[src/rtl/clock_calendar_core.sv]
// -----------------------------------------------------------------------------
// clock_calendar_core
//
// Timekeeping core for the digital clock. One block holds the 1 Hz divider,
// per-button debounce, the hh:mm:ss counters and the day/month/year calendar
// with true month lengths. All fields are binary; the display stages
// (bin2bcd, seg7led) sit downstream.
//
// Optional feature macro: CAL_LEAP_EN
//   defined   -> February has 29 days when year[1:0]==0 (exact for 2000-2099)
//   undefined -> February always has 28 days, no leap logic is built
//
// Parameters:
//   CLK_HZ          clock cycles per tick (>= 4)
//   DEBOUNCE_CYCLES consecutive differing samples needed to flip a button (>= 2)
//
// Ports:
//   clk_100MHz                     system clock
//   reset                          synchronous, active-high reset
//   inc_sec, inc_min, inc_hour     raw time-set buttons, active-high
//   inc_day, inc_month, inc_year   raw date-set buttons, active-high
//   mode_12h                       1 = 12-hour hour mapping on the output
//   tick_1Hz                       one-cycle pulse every CLK_HZ cycles
//   end_of_day                     one-cycle pulse with the first 00:00:00
//   sec, min, hour                 binary time (hour remapped in 12 h mode)
//   pm                             internal hour >= 12
//   day, month, year               binary date, year 0..99 = 2000..2099
// -----------------------------------------------------------------------------
module clock_calendar_core #(
    parameter int CLK_HZ          = 100000000,
    parameter int DEBOUNCE_CYCLES = 1000000
) (
    input  logic       clk_100MHz,
    input  logic       reset,
    input  logic       inc_sec,
    input  logic       inc_min,
    input  logic       inc_hour,
    input  logic       inc_day,
    input  logic       inc_month,
    input  logic       inc_year,
    input  logic       mode_12h,
    output logic       tick_1Hz,
    output logic       end_of_day,
    output logic [7:0] sec,
    output logic [7:0] min,
    output logic [7:0] hour,
    output logic       pm,
    output logic [7:0] day,
    output logic [7:0] month,
    output logic [7:0] year
);

    localparam int DIV_W = $clog2(CLK_HZ);
    localparam int DB_W  = $clog2(DEBOUNCE_CYCLES);
    localparam logic [DIV_W-1:0] DIV_LAST = DIV_W'(CLK_HZ - 1);
    localparam logic [DB_W-1:0]  DB_LAST  = DB_W'(DEBOUNCE_CYCLES - 1);

    // Days in month m; leap selects the 29-day February.
    function automatic logic [7:0] month_len(input logic [7:0] m, input logic leap);
        logic [7:0] len;
        case (m)
            8'd4, 8'd6, 8'd9, 8'd11: len = 8'd30;
            8'd2:                    len = leap ? 8'd29 : 8'd28;
            default:                 len = 8'd31;
        endcase
        return len;
    endfunction

    // ------------------------------------------------------------------
    // 1 Hz divider
    // ------------------------------------------------------------------
    logic [DIV_W-1:0] div_q, div_d;

    always_comb begin
        div_d = div_q + DIV_W'(1);
        if (div_q == DIV_LAST) begin
            div_d = '0;
        end
    end

    always_ff @(posedge clk_100MHz) begin
        if (reset) begin
            div_q <= '0;
        end else begin
            div_q <= div_d;
        end
    end

    assign tick_1Hz = (div_q == DIV_LAST);

    // ------------------------------------------------------------------
    // Debounce, one lane per button.
    // Bit order: 0 sec, 1 min, 2 hour, 3 day, 4 month, 5 year.
    // ------------------------------------------------------------------
    logic [5:0] btn_raw;
    logic [5:0] set_pulse;

    assign btn_raw = {inc_year, inc_month, inc_day, inc_hour, inc_min, inc_sec};

    for (genvar gi = 0; gi < 6; gi++) begin : g_db
        logic [DB_W-1:0] cnt_q, cnt_d;
        logic            lvl_q, lvl_d;
        logic            lvl_prev_q;

        always_comb begin
            cnt_d = '0;
            lvl_d = lvl_q;
            if (btn_raw[gi] != lvl_q) begin
                // The sample that completes the run flips the level.
                if (cnt_q == DB_LAST) begin
                    lvl_d = ~lvl_q;
                end else begin
                    cnt_d = cnt_q + DB_W'(1);
                end
            end
        end

        always_ff @(posedge clk_100MHz) begin
            if (reset) begin
                cnt_q      <= '0;
                lvl_q      <= 1'b0;
                lvl_prev_q <= 1'b0;
            end else begin
                cnt_q      <= cnt_d;
                lvl_q      <= lvl_d;
                lvl_prev_q <= lvl_q;
            end
        end

        // Press edge only; releases are silent.
        assign set_pulse[gi] = lvl_q & ~lvl_prev_q;
    end

    // ------------------------------------------------------------------
    // Time and calendar state
    // ------------------------------------------------------------------
    logic [7:0] sec_q, min_q, hour_q, day_q, month_q, year_q;
    logic [7:0] sec_d, min_d, hour_d, day_d, month_d, year_d;
    logic       pend_q, pend_d;
    logic       eod_q, eod_d;

    logic [7:0] sec_set, min_set, hour_set, day_set, mon_set, yr_set;
    logic [7:0] len_set, len_cur;
    logic       leap_set, leap_cur;
    logic       any_set, tick_due;
    logic       sec_wrap, min_wrap, hour_wrap, day_wrap, mon_wrap;

    always_comb begin
        any_set  = |set_pulse;
        tick_due = tick_1Hz | pend_q;

        // Set path: every field wraps on its own, no carries.
        sec_set  = sec_q;
        min_set  = min_q;
        hour_set = hour_q;
        mon_set  = month_q;
        yr_set   = year_q;
        if (set_pulse[0]) sec_set  = (sec_q   == 8'd59) ? 8'd0 : sec_q   + 8'd1;
        if (set_pulse[1]) min_set  = (min_q   == 8'd59) ? 8'd0 : min_q   + 8'd1;
        if (set_pulse[2]) hour_set = (hour_q  == 8'd23) ? 8'd0 : hour_q  + 8'd1;
        if (set_pulse[4]) mon_set  = (month_q == 8'd12) ? 8'd1 : month_q + 8'd1;
        if (set_pulse[5]) yr_set   = (year_q  == 8'd99) ? 8'd0 : year_q  + 8'd1;

`ifdef CAL_LEAP_EN
        leap_set = (yr_set[1:0] == 2'b00);
        leap_cur = (year_q[1:0] == 2'b00);
`else
        leap_set = 1'b0;
        leap_cur = 1'b0;
`endif

        // Day wrap and clamp both use the month/year after this cycle's sets,
        // so a simultaneous month/year change is honoured.
        len_set = month_len(mon_set, leap_set);
        day_set = day_q;
        if (set_pulse[3]) day_set = (day_q >= len_set) ? 8'd1 : day_q + 8'd1;
        if (day_set > len_set) day_set = len_set;

        // Tick path carry chain.
        len_cur   = month_len(month_q, leap_cur);
        sec_wrap  = (sec_q == 8'd59);
        min_wrap  = sec_wrap && (min_q == 8'd59);
        hour_wrap = min_wrap && (hour_q == 8'd23);
        day_wrap  = hour_wrap && (day_q >= len_cur);
        mon_wrap  = day_wrap && (month_q == 8'd12);

        sec_d   = sec_q;
        min_d   = min_q;
        hour_d  = hour_q;
        day_d   = day_q;
        month_d = month_q;
        year_d  = year_q;
        pend_d  = pend_q;
        eod_d   = 1'b0;

        if (any_set) begin
            // Set pulses win; a coinciding tick is parked until a quiet cycle.
            sec_d   = sec_set;
            min_d   = min_set;
            hour_d  = hour_set;
            day_d   = day_set;
            month_d = mon_set;
            year_d  = yr_set;
            pend_d  = pend_q | tick_1Hz;
        end else if (tick_due) begin
            pend_d = 1'b0;
            eod_d  = hour_wrap;
            sec_d  = sec_wrap ? 8'd0 : sec_q + 8'd1;
            if (sec_wrap)  min_d   = (min_q == 8'd59)   ? 8'd0 : min_q + 8'd1;
            if (min_wrap)  hour_d  = (hour_q == 8'd23)  ? 8'd0 : hour_q + 8'd1;
            if (hour_wrap) day_d   = day_wrap           ? 8'd1 : day_q + 8'd1;
            if (day_wrap)  month_d = (month_q == 8'd12) ? 8'd1 : month_q + 8'd1;
            if (mon_wrap)  year_d  = (year_q == 8'd99)  ? 8'd0 : year_q + 8'd1;
        end
    end

    always_ff @(posedge clk_100MHz) begin
        if (reset) begin
            sec_q   <= 8'd0;
            min_q   <= 8'd0;
            hour_q  <= 8'd0;
            day_q   <= 8'd1;
            month_q <= 8'd1;
            year_q  <= 8'd0;
            pend_q  <= 1'b0;
            eod_q   <= 1'b0;
        end else begin
            sec_q   <= sec_d;
            min_q   <= min_d;
            hour_q  <= hour_d;
            day_q   <= day_d;
            month_q <= month_d;
            year_q  <= year_d;
            pend_q  <= pend_d;
            eod_q   <= eod_d;
        end
    end

    // ------------------------------------------------------------------
    // Outputs. The 12 h mapping is display-only; state stays 0..23.
    // ------------------------------------------------------------------
    always_comb begin
        hour = hour_q;
        if (mode_12h) begin
            if (hour_q == 8'd0) begin
                hour = 8'd12;
            end else if (hour_q > 8'd12) begin
                hour = hour_q - 8'd12;
            end
        end
    end

    assign pm         = (hour_q >= 8'd12);
    assign sec        = sec_q;
    assign min        = min_q;
    assign day        = day_q;
    assign month      = month_q;
    assign year       = year_q;
    assign end_of_day = eod_q;

endmodule

[config.mk]
export PLATFORM = ihp-sg13g2
export DESIGN_NAME = clock_calendar_core
export DESIGN_NICKNAME = d
export VERILOG_FILES = /design/src/rtl/clock_calendar_core.sv
export SDC_FILE = /design/constraint.sdc
export NUM_CORES = 1
export LEC_CHECK = 0
export BUFFER_PORTS_ARGS = -buffer_cell sg13g2_buf_4
export CAP_MARGIN = 20
export CORE_MARGIN = 22
export CORE_UTILIZATION = 55
export CTS_CLUSTER_SIZE = 7
export DETAILED_ROUTE_END_ITERATION = 16
export GPL_ROUTABILITY_DRIVEN = 0
export GPL_TIMING_DRIVEN = 1
export PLACE_DENSITY = 0.79
export SLEW_MARGIN = 20
export SYNTH_ARGS = -nofsm -noshare
export SYNTH_HDL_FRONTEND = slang
export SYNTH_SLANG_ARGS = --single-unit
[constraint.sdc]
create_clock -name clk_100MHz -period 1.7 [get_ports clk_100MHz]
set_clock_uncertainty 0.05 [all_clocks]
set_input_delay 0.085 -clock clk_100MHz [delete_from_list [all_inputs] [get_ports clk_100MHz]]
set_output_delay 0.085 -clock clk_100MHz [all_outputs]
set_load 0.02 [all_outputs]
# After elaboration in Yosys (flattened, before gate mapping)

Index checks and enable logic that the tools add are counted.

Register bits after elaboration: 209
Input bits: 9
Output and inout bits: 51
Logic and storage cells: 176

$add $sub $neg: 14
Order comparisons: 5
Equal/unequal tests: 32
Mux-type cells: 38
Bitwise gates (word level): 26
Reductions and logical operators: 34

Operator list:

| kind                    | number |
|---|---|
| $mux W8                 | 34 |
| $add A20 B1 Y20 const B | 6 |
| $eq A20 B20 Y1 const B  | 6 |
| $add A8 B1 Y8 const B   | 6 |
| $eq A8 B4 Y1 const B    | 5 |
| $eq A8 B3 Y1 const B    | 4 |
| $add A27 B1 Y27 const B | 1 |
| $eq A27 B27 Y1 const B  | 1 |
| $not A1 Y1              | 19 |
| $reduce_and A2 Y1       | 9 |
| $reduce_or A3 Y1        | 6 |
| $eq A8 B2 Y1 const B    | 2 |
| $eq A8 B6 Y1 const B    | 2 |
| $ge A8 B8 Y1            | 2 |
| $reduce_bool A2 Y1      | 6 |
| $reduce_and A3 Y1       | 3 |
| $eq A8 B5 Y1 const B    | 1 |
| $eq A8 B7 Y1 const B    | 1 |
| $ge A8 B4 Y1 const B    | 1 |
| $gt A8 B4 Y1 const B    | 1 |
| $gt A8 B8 Y1            | 1 |
| $logic_not A8 Y1        | 1 |
| $ne A2 B2 Y1 const B    | 4 |
| $pmux W2 S2             | 2 |
| other kinds (10)        | 25 |

# Depth between registers and ports, before layout

Gate-level depths: netlist of run 1.

Word-level depth: 12
Mapped depth: 13
Mapped depth without buffers: 7

# Worst setup path after synthesis of run 1

Ideal clock, no wire load.

Kind: reg2reg
From: reg div_q[0]
To: reg year_q[7] (netlist: year[7])
Library setup time: 0.122 ns
Arrival: 1.503 ns
Data required time: 1.528 ns
Setup slack: 0.025 ns
Cell stages (with the launch flop): 13
Buffers on the path: 5
Clock period less this slack: 1.675 ns
Cells stage by stage: dfrbpq_1 buf_8 nand4_1 or2_1 buf_4 or4_1 buf_4 nand2_2 buf_8 nand4_1 buf_4 nor4_2 mux2_1

Longest elaborated chain between the ends: 4

Ends and longest elaborated chain:

| item                                | RTL line | text |
|---|---|---|
| from (decl)                         | 72       | `logic [DIV_W-1:0] div_q, div_d;` |
| from (signal assigned)              | 85       | `div_q <= div_d;` |
| $eq A27 B27 Y1                      | 89       | `assign tick_1Hz = (div_q == DIV_LAST);` |
| $or A1 B1 Y1                        | 150      | `tick_due = tick_1Hz \| pend_q;` |
| $reduce_bool A2 Y1 (no source line) | --       |  |
| $reduce_and A3 Y1 (no source line)  | --       |  |
| to (signal assigned)                | 233      | `year_q <= year_d;` |
| to (decl)                           | 137      | `logic [7:0] sec_q, min_q, hour_q, day_q, month_q, year_q;` |

Every way passes these cells.
A chain may end at the register's enable or synchronous reset.

# Final worst setup path of run 1

From: reg div_q[11]
To: reg hour_q[7]

Longest elaborated chain between the ends: 4

Ends and longest elaborated chain:

| item                                | RTL line | text |
|---|---|---|
| $eq A27 B27 Y1                      | 89       |  |
| $or A1 B1 Y1                        | 150      |  |
| $reduce_bool A2 Y1 (no source line) | --       |  |
| $reduce_and A3 Y1 (no source line)  | --       |  |
| to (signal assigned)                | 230      | `hour_q <= hour_d;` |
| to (decl)                           | 137      |  |

Every way passes these cells.

==> flow_metrics.tcl, run 1 <==
set metrics [dict create \
    io_buffers 59 \
    synthCells 1258 \
    pwr-share-seq_pct 58.2 \
    rsz0062_at_grt "yes" \
    clockPowerShare_pct 40.2 \
    cpPeakStageDelay_ns 0.27 \
    worstSkewPairLatency_ns 0.29 \
    placed_cells 1562 \
    cpMaxStageDelayCell "or4_1" \
    powerDensity_mw_per_mm2 456.4 \
    tap-cell-count 0 \
    cts_tree "built" \
    critPathBufInv 1 \
    gr-total-overflow 0 \
    dr.pass1.iters 5 \
    area_growth_pct 22.44 \
    start_util_pct 56.43 \
    internal-power_uw 9844 \
    rr_endpoint "hour_q[7]$_SDFFE_PP0P_" \
    ant_nets 0 \
    p_sw_uw 1655 \
    path_delay_family "simple AND/OR/NAND/NOR gates" \
    cts-root-buf "buf_8" \
    rows 50 \
    vias 9099 \
    die-width_um 237.4 \
    hold_class "flip-flop to flip-flop" \
    h-tree-depth 3 \
    drc 0 \
    synth_top_cell_by_area "dfrbpq_1" \
    ioPinCount 60 \
    hold_end "day[7]$_SDFFE_PP0P_" \
    min_period_ns 1.661 \
    swShare_pct 14.39 \
    worstRegToRegCells 8 \
    start_kind "flip-flop" \
    drv_cap 0 \
    instances_no_fill 1644 \
    holdPathStages 2 \
    num_antenna_cells 0 \
    final_common_cell "tiehi" \
    p_leak_uw 0.8399 \
    final_max_slew_viol_count 0 \
    maxSlewHeadroom_pct 86.40 \
    ys_warn_count 1 \
    cp.arrival_ns 1.77 \
    drive_gt1_share_pct 9.246 \
    synth_top_area_share_pct 49.75 \
    setup_viol 0 \
    outcome "complete, no violations" \
    hold_slack_ns 0.2595 \
    vdd_drop_max_mv 7.981 \
    cts_buffers 39 \
    synth-seq-cells 209 \
    die_area_mm2 0.05637 \
    antenna_found_initial 0 \
    synth_area_mm2 0.02058 \
    period_share_pct 97.73 \
    max_freq_ghz 0.6019 \
    drv_fanout 0 \
    grt_pass1_vias 9066 \
    tightestPinTransition_ns 0.3410 \
    hold_viol_final 0 \
    nets 1652 \
    crit_path_end_kind "flip-flop" \
    path_clk_slew_ns 0.02 \
    die_h_um 237.4 \
    avgSynthCellArea_um2 16.36 \
    wl_mm 34.68 \
    worstPathMaxFanout 8 \
    path_common_cell "or4_1" \
    ys.flop_type "dfrbpq_1" \
    grt_max_degree 9 \
    grt_pass1_wl_mm 55.53 \
    worst_hold_startpoint "day[7]$_SDFFE_PP0P_" \
    cts_sinks 209 \
    grt_usage_pct 8.172 \
    wl_per_cell_um 21.10 \
    p_total_uw 11500 \
    crit_type "flip-flop to flip-flop" \
    synth_cell_types 34 \
    critical_path_required_ns 1.81 \
    final_cell_mix "tiehi (209), dfrbpq_1 (203), nor2_1 (202), buf_1 (137), xnor2_1 (99)" \
    clockBufferDepth 3 \
    place_hpwl_mm 26.31 \
    netlist_top_cells_area "dfrbpq_1 (50%), nor2_1 (7.1%), xnor2_1 (7.0%), xor2_1 (4.3%), nand2_1 (3.4%)" \
    coreArea_mm2 0.03647 \
    reg2reg_from "div_q[11]$_SDFF_PP0_" \
    combPwrFrac_pct 1.5 \
    r2r_setup_slack_ns 0.04 \
    drt-initial-drc-count 449 \
    seq_area_frac_synth_pct 49.75 \
    crit_chain "or2_1, or4_1, or4_1, a221oi_1, buf_2, nand4_1, xor2_1, nor2_1" \
    viasPerCell 5.535 \
]
==> cell families (layout without fill, tap and decap cells) <==
logic type,count (synthesis),count (layout),synth area share (%)
other,1,209,0.03527
DFF,209,209,49.75
AOI/OAI and AO/OA,131,131,6.392
xor gates and xnor gates,160,160,11.29
buffers and inverters,147,325,5.475
muxes,5,5,0.4408
and+or+nand+nor,605,605,26.62
==> Yosys cell counts, drive strengths merged, types with 15 or more instances <==
cell	instances
nand2b	25
and3	16
xnor2	99
nand3	53
o21ai	53
and2	40
and4	16
nand4	36
nor3	22
buf	80
nor4	41
xor2	61
a21oi	49
nor2b	15
dfrbpq	209
nor2	202
inv	67
nand2	102
==> sequential cells by signal, indices dropped and copies added (netlist names), 8 cells and up <==
signal and flops:
g_db.cnt_q 120, div_q 27, day 8, hour_q 8, min 8, month 8, sec 8, year 8
==> worst register-to-register path: stages, from the launching register on <==
cell and delay [ns]:
dfrbpq_2 0.19, or2_1 0.11, or4_1 0.25, or4_1 0.27, a221oi_1 0.17, buf_2 0.15, nand4_1 0.14, xor2_1 0.14
nor2_1 0.08
==> layout make-up <==
| type | instances | area (µm²) |
|---|---|---|
| clock buffers | 41 | 1664 |
| multi-input cells | 901 | 9282 |
| fillers | 1756 | 11270 |
| repair buffers | 216 | 2112 |
| inverters | 67 | 366.5 |
| flip-flops and latches | 209 | 10250 |
| clock inverters | 1 | 5.443 |
| tie cells | 209 | 1517 |
==> worst max-delay path by stage <==
| stage | startpoint | to | slack, ns | cells past startpoint |
|---|---|---|---|---|
| final | div_q[11]$_SDFF_PP0_ | hour_q[7]$_SDFFE_PP0P_ | 0.04 | 8 |
| after global routing | div_q[11]$_SDFF_PP0_ | hour_q[7]$_SDFFE_PP0P_ | -0.07 | 8 |
| after CTS | month[0]$_SDFFE_PP1P_ | year[3]$_SDFFE_PP0P_ | 0.0003 | 10 |
| after detailed placement | month[6]$_SDFFE_PP0P_ | year[3]$_SDFFE_PP0P_ | -0.06 | 9 |
| after global placement | div_q[10]$_SDFF_PP0_ | year[3]$_SDFFE_PP0P_ | 0.005 | 9 |
| after floorplan | div_q[0]$_SDFF_PP0_ | year[7]$_SDFFE_PP0P_ | 0.02 | 12 |
==> power groups by stage <==
stage / Sequential (µW) / Combinational (µW) / Clock [µW]
floorplan: 6740 / 115 / 0
global placement: 6740 / 153 / 0
detailed placement: 6750 / 155 / 0
CTS: 6690 / 167 / 4680
global route: 6690 / 202 / 4870
finish: 6700 / 175 / 4630
==> repair_timing <==
item                                   in CTS  in global routing
resized for setup                           1                 29
endpoints found under the hold margin       8                  0
setup buffers                               2                 31
setup endpoints to repair                   6                 34
hold buffers                                7                  0
pin swaps                                   3                 30
==> per-stage QoR <==
stage	setup TNS, ns	cell area [µm²]	worst slack [ns]	utilization [%]
floorplan	0	22090	0.02476	-
global placement	0	23040	0.005185	63.18
detailed placement	-0.1974	23040	-0.06229	63.18
CTS	0	24860	0.0003170	68.16
global route	-0.5126	25200	-0.06935	69.09
finish	0	25200	0.03853	69.09
==> metal layers <==
layer / share of wire, % / wire length [µm] / vias up / GRT usage [%]
Metal1: - / - / 4920 / -
Metal2: 57 / 19770 / 3977 / 22.07
Metal3: 40 / 13740 / 202 / 11.52
Metal4: 3.4 / 1171 / 0 / 0.3306
Metal5: 0 / 0 / - / 0
Note: power is estimated with default switching activity, not from simulation.
==> inputs of run 2 (changes only) <==
Settings changed: CELL_PAD_IN_SITES_DETAIL_PLACEMENT from default to 1, CELL_PAD_IN_SITES_GLOBAL_PLACEMENT from default to 1, CORE_ASPECT_RATIO from default to 1.25, CORE_UTILIZATION 55 to 53, PLACE_DENSITY 0.79 to 0.88.
Clock period 1.7 ns to 2.1 ns, I/O delays scaled along.
==> run 2 against run 1 <==
Effect of this change: first-iteration DRC count shrank 8.2%; non-clock buffer count down 95; flip-flop and latch count did not move; clock power is 19% lower; via count is 3.1% lower; hold slack got worse by 0.21 ns; maximum frequency is 17% lower; critical endpoint is now year[4]$_SDFFE_PP0P_.
==> flow_metrics.tcl, run 2 (synthesized netlist as in run 1, its figures left out) <==
set metrics [dict create \
    p_leak_uw 0.8537 \
    worstSkewPairLatency_ns 0.28 \
    antenna_found_initial 0 \
    pre_cts_slack_ns -0.01811 \
    top_regs "g_db.cnt_q x120, div_q x27" \
    wl_per_cell_um 23.90 \
    cp.arrival_ns 2.10 \
    rows 58 \
    vias 8817 \
    final_util_pct 63.15 \
    min_period_ns 1.995 \
    placed_cell_area_mm2 0.02258 \
    drv_cap 0 \
    die-width_um 220.2 \
    crit_type "flip-flop to flip-flop" \
    rsz0062_at_grt "no" \
    final_max_slew_viol_count 0 \
    area_growth_pct 18.52 \
    drt-initial-drc-count 412 \
    max_freq_ghz 0.5013 \
    gr-total-overflow 0 \
    nets 1557 \
    critical_path_required_ns 2.21 \
    start_util_pct 53.28 \
    wl_mm 37.03 \
    crit_path_end_kind "flip-flop" \
    instances_no_fill 1549 \
    fin_ws_ns 0.1051 \
    coreArea_mm2 0.03862 \
    place_hpwl_mm 28.38 \
    ant_nets 0 \
    largest_reg_flops 120 \
    placed_cells 1499 \
    final_cell_area_mm2 0.02439 \
    viasPerCell 5.692 \
    die_h_um 264.3 \
    drc 0 \
    num_antenna_cells 0 \
    grt_pass1_wl_mm 59.89 \
    io_buffers 59 \
    dr.pass1.iters 4 \
    vdd_drop_max_mv 6.236 \
    regMostFlops "g_db.cnt_q" \
    outcome "complete, no violations" \
    cts-root-buf "buf_8" \
    drv_fanout 0 \
    h-tree-depth 3 \
    cts_sinks 209 \
    clockBufferDepth 3 \
    hold_class "primary input to flip-flop" \
    hold_viol_final 0 \
    fill_cells 2517 \
    final_cell_mix "dfrbpq_1 (209), tiehi (209), nor2_1 (202), xnor2_1 (99), nand2_1 (96)" \
    grt_max_degree 9 \
    start_kind "flip-flop" \
    die_area_mm2 0.05821 \
    tap-cell-count 0 \
    worstPathMaxFanout 8 \
    grt_pass1_vias 9221 \
    setup_viol 0 \
    drive_gt1_share_pct 7.811 \
    grt_usage_pct 8.548 \
    period_share_pct 95.00 \
    powerDensity_mw_per_mm2 382.0 \
    path_clk_slew_ns 0.02 \
    cts_tree "built" \
    cts_buffers 39 \
    tightestPinTransition_ns 0.4536 \
    maxSlewHeadroom_pct 81.91 \
    ioPinCount 60 \
]
[run 2: final cells by class]
type / count / area [µm²] / area share, %
clock buffers: 41 / 1664 / 6.822
clock inverters: 1 / 5.443 / 0.02232
inverters: 67 / 364.7 / 1.495
multi-input cells: 901 / 9217 / 37.79
flip-flops and latches: 209 / 10240 / 41.98
tie cells: 209 / 1517 / 6.219
repair buffers: 121 / 1383 / 5.669
[run 2: report_power, final]
part           total [µW]  internal [µW]  switching [µW]
logic                 143           35.4             107
registers            5420           5410            12.0
clock network        3750           2520            1230
total                9320           7970            1350
[run 2: timing repair]
| item | 4_1_cts | 5_1_grt |
|---|---|---|
| hold buffers | 8 | 0 |
| endpoints found under the setup margin | 2 | 2 |
| gates resized for setup | 1 | 1 |
| hold endpoints to repair | 6 | 0 |
| setup buffers | 0 | 0 |
| pin swaps | 0 | 1 |
[run 2: per-layer routing]
metal | part of all wire, % | vias to the layer above | routed length, µm | GRT usage, %
Metal5 | 0.078 | - | 29 | 0
Metal4 | 2.5 | 2 | 924 | 0.1147
Metal3 | 36 | 157 | 13270 | 10.92
Metal2 | 62 | 3925 | 22810 | 24.82
Metal1 | - | 4733 | - | -
[run 2: critical path: stages, from the launching register on]
cell and delay (ns):
dfrbpq_1 0.22, nand2_1 0.15, or4_1 0.28, nor4_1 0.21, nand2b_1 0.14, nand4_1 0.21, buf_2 0.18, buf_1 0.16
or3_1 0.18, a21oi_1 0.08
[run 2: per-stage QoR]
stage	power [µW]	hold WS (ns)	setup TNS [ns]
after global placement	5584	0.2327	0
after detailed placement	5588	0.2362	-0.03096
after global routing	9532	0.03248	0
after floorplan	5551	0.1608	0
after CTS	9356	0.02737	0
final	9317	0.05175	0
[run 2: path summary, 6_finish.rpt]
check / startpoint / end / slack, ns / cells after the start
setup / recovery: sec[1]$_SDFFE_PP0P_ / year[4]$_SDFFE_PP0P_ / 0.11 / 9
hold reg to reg: g_db[5].cnt_q[0]$_SDFF_PP0_ / g_db[5].cnt_q[0]$_SDFF_PP0_ / 0.26 / 1
hold / removal: reset / g_db[0].cnt_q[5]$_SDFF_PP0_ / 0.05 / 3
setup reg to reg: sec[1]$_SDFFE_PP0P_ / year[4]$_SDFFE_PP0P_ / 0.11 / 9
==> inputs of run 3 (changes only) <==
Settings changed: CORE_MARGIN 22 to 20.
==> run 3 against run 2 <==
Effect of this change: final cell count unchanged; combinational power about the same; die area decreased by 3.3%; worst setup slack improved by 0.062 ns; hold slack improved by 0.21 ns; core utilization increased by 1.2 points; highest routed layer is now Metal4.
==> flow_metrics.tcl, run 3 (synthesized netlist as in run 1, its figures left out) <==
set metrics [dict create \
    combPwrFrac_pct 1.6 \
    ant_nets 0 \
    hold_viol_final 0 \
    grt_pass1_vias 9000 \
    final_max_slew_viol_count 0 \
    hold_class "flip-flop to flip-flop" \
    start_util_pct 54.37 \
    finalSetupTns_ns 0 \
    h-tree-depth 3 \
    min_period_ns 1.933 \
    worst_hold_startpoint "day[7]$_SDFFE_PP0P_" \
    largest_reg_flops 120 \
    vdd_drop_max_mv 6.853 \
    cts_sinks 209 \
    metal2_length_mm 23.23 \
    holdPathStages 2 \
    cp.arrival_ns 2.05 \
    critical_path_required_ns 2.21 \
    setup_viol 0 \
    cts_buffers 39 \
    top_regs "g_db.cnt_q x120, div_q x27" \
    grt_pass1_wl_mm 58.98 \
    rr_endpoint "year[3]$_SDFFE_PP0P_" \
    swShare_pct 14.36 \
    final_cell_area_mm2 0.02437 \
    cts_tree "built" \
    hold_end "day[7]$_SDFFE_PP0P_" \
    drive_gt1_share_pct 7.747 \
    grt_max_degree 9 \
    crit_type "flip-flop to flip-flop" \
    multi_input_area_mm2 0.009206 \
    vias 8762 \
    wl_metal3_mm 12.90 \
    p_total_uw 9305 \
    rsz0062_at_grt "no" \
    final_cell_mix "dfrbpq_1 (209), tiehi (209), nor2_1 (202), xnor2_1 (99), nand2_1 (96)" \
    die_area_mm2 0.05629 \
    drv_cap 0 \
    place_hpwl_mm 27.76 \
    tap-cell-count 0 \
    worstSkewPairLatency_ns 0.29 \
    tightestPinTransition_ns 0.4253 \
    ioPinCount 60 \
    fill_cells 2424 \
    routed-wl-metal4_um 712 \
    wl_per_cell_um 23.79 \
    io_buffers 59 \
    pwr-share-seq_pct 58.3 \
    cts-root-buf "buf_8" \
    drt-initial-drc-count 372 \
    coreArea_mm2 0.03785 \
    regMostFlops "g_db.cnt_q" \
    gr-total-overflow 0 \
    viasPerCell 5.657 \
    regArea_mm2 0.01024 \
    powerDensity_mw_per_mm2 381.7 \
    cts_resized 0 \
    final_util_pct 64.39 \
    pre_cts_slack_ns 0.1561 \
    area_growth_pct 18.44 \
    nets 1557 \
    outcome "complete, no violations" \
    antenna_found_initial 0 \
    drv_fanout 0 \
    maxSlewHeadroom_pct 83.04 \
    rows 57 \
    p_leak_uw 0.8138 \
    worstRegToRegCells 10 \
    drc 0 \
    grt_usage_pct 8.652 \
    path_clk_slew_ns 0.02 \
    r2r_setup_slack_ns 0.17 \
    reg2reg_from "div_q[0]$_SDFF_PP0_" \
    die_h_um 260.3 \
    start_kind "flip-flop" \
    fin_ws_ns 0.1670 \
    num_antenna_cells 0 \
    internal-power_uw 7968 \
    crit_path_end_kind "flip-flop" \
    clockBufferDepth 3 \
    max_freq_ghz 0.5173 \
    dr.pass1.iters 5 \
    die-width_um 216.2 \
    clockPowerShare_pct 40.2 \
    p_sw_uw 1336 \
    wl_mm 36.85 \
    worstPathMaxFanout 8 \
    placed_cell_area_mm2 0.02258 \
    period_share_pct 92.05 \
]
[run 3: cell types whose count changed in the layout (fill, tap and decap cells not counted), sizes merged]
cell         before  now
dlygate4sd3       8    7
buf             154  155
[run 3: timing repair]
item,4_1_cts,5_1_grt
setup buffers,0,1
hold endpoints to repair,11,0
hold buffers,7,0
setup endpoints to repair,0,2
[run 3: worst max-delay path, stage by stage, from the launching register on]
cell      delay [ns]
dfrbpq_1        0.23
nand4_1         0.14
buf_4           0.12
or2_1           0.14
or4_1           0.31
nand2_2         0.11
nand4_1         0.11
buf_1           0.17
buf_1           0.18
or3_1           0.18
a21oi_1         0.07
[run 3: power by group through the flow]
stage / logic [µW] / registers (µW) / clock network [µW]
floorplan: 93.1 / 5460 / 0
global placement: 125 / 5460 / 0
detailed placement: 128 / 5460 / 0
CTS: 138 / 5420 / 3790
global route: 168 / 5420 / 3950
finish: 146 / 5420 / 3740
[run 3: layout make-up]
class	instances	area share [%]
clock buffers	41	6.826
clock inverters	1	0.02233
inverters	67	1.496
multi-input cells	901	37.77
flip-flops and latches	209	42.01
tie cells	209	6.223
repair buffers	121	5.657
[run 3: through the flow]
step | hold WS (ns) | cells
2_1_floorplan | 0.1608 | 1466
4_1_cts | 0.2605 | 1548
3_5_place_dp | 0.2434 | 1499
5_1_grt | 0.2763 | 1549
6_report | 0.2597 | 1549
3_3_place_gp | 0.2323 | 1499
[run 3: routing by layer]
layer | global-route usage [%] | vias to the layer above | part of all wire [%]
Metal1 | - | 4731 | -
Metal2 | 25.79 | 3906 | 63
Metal3 | 10.61 | 125 | 35
Metal4 | 0 | 0 | 1.9
Metal5 | 0 | - | 0
[run 3: worst max-delay path by stage]
stage / start / endpoint / slack, ns
floorplan: div_q[0]$_SDFF_PP0_ / year[7]$_SDFFE_PP0P_ / 0.42
global placement: div_q[0]$_SDFF_PP0_ / year[4]$_SDFFE_PP0P_ / 0.25
detailed placement: div_q[0]$_SDFF_PP0_ / year[3]$_SDFFE_PP0P_ / 0.16
CTS: div_q[1]$_SDFF_PP0_ / year[3]$_SDFFE_PP0P_ / 0.15
global route: div_q[0]$_SDFF_PP0_ / year[3]$_SDFFE_PP0P_ / 0.03
finish: div_q[0]$_SDFF_PP0_ / year[3]$_SDFFE_PP0P_ / 0.17
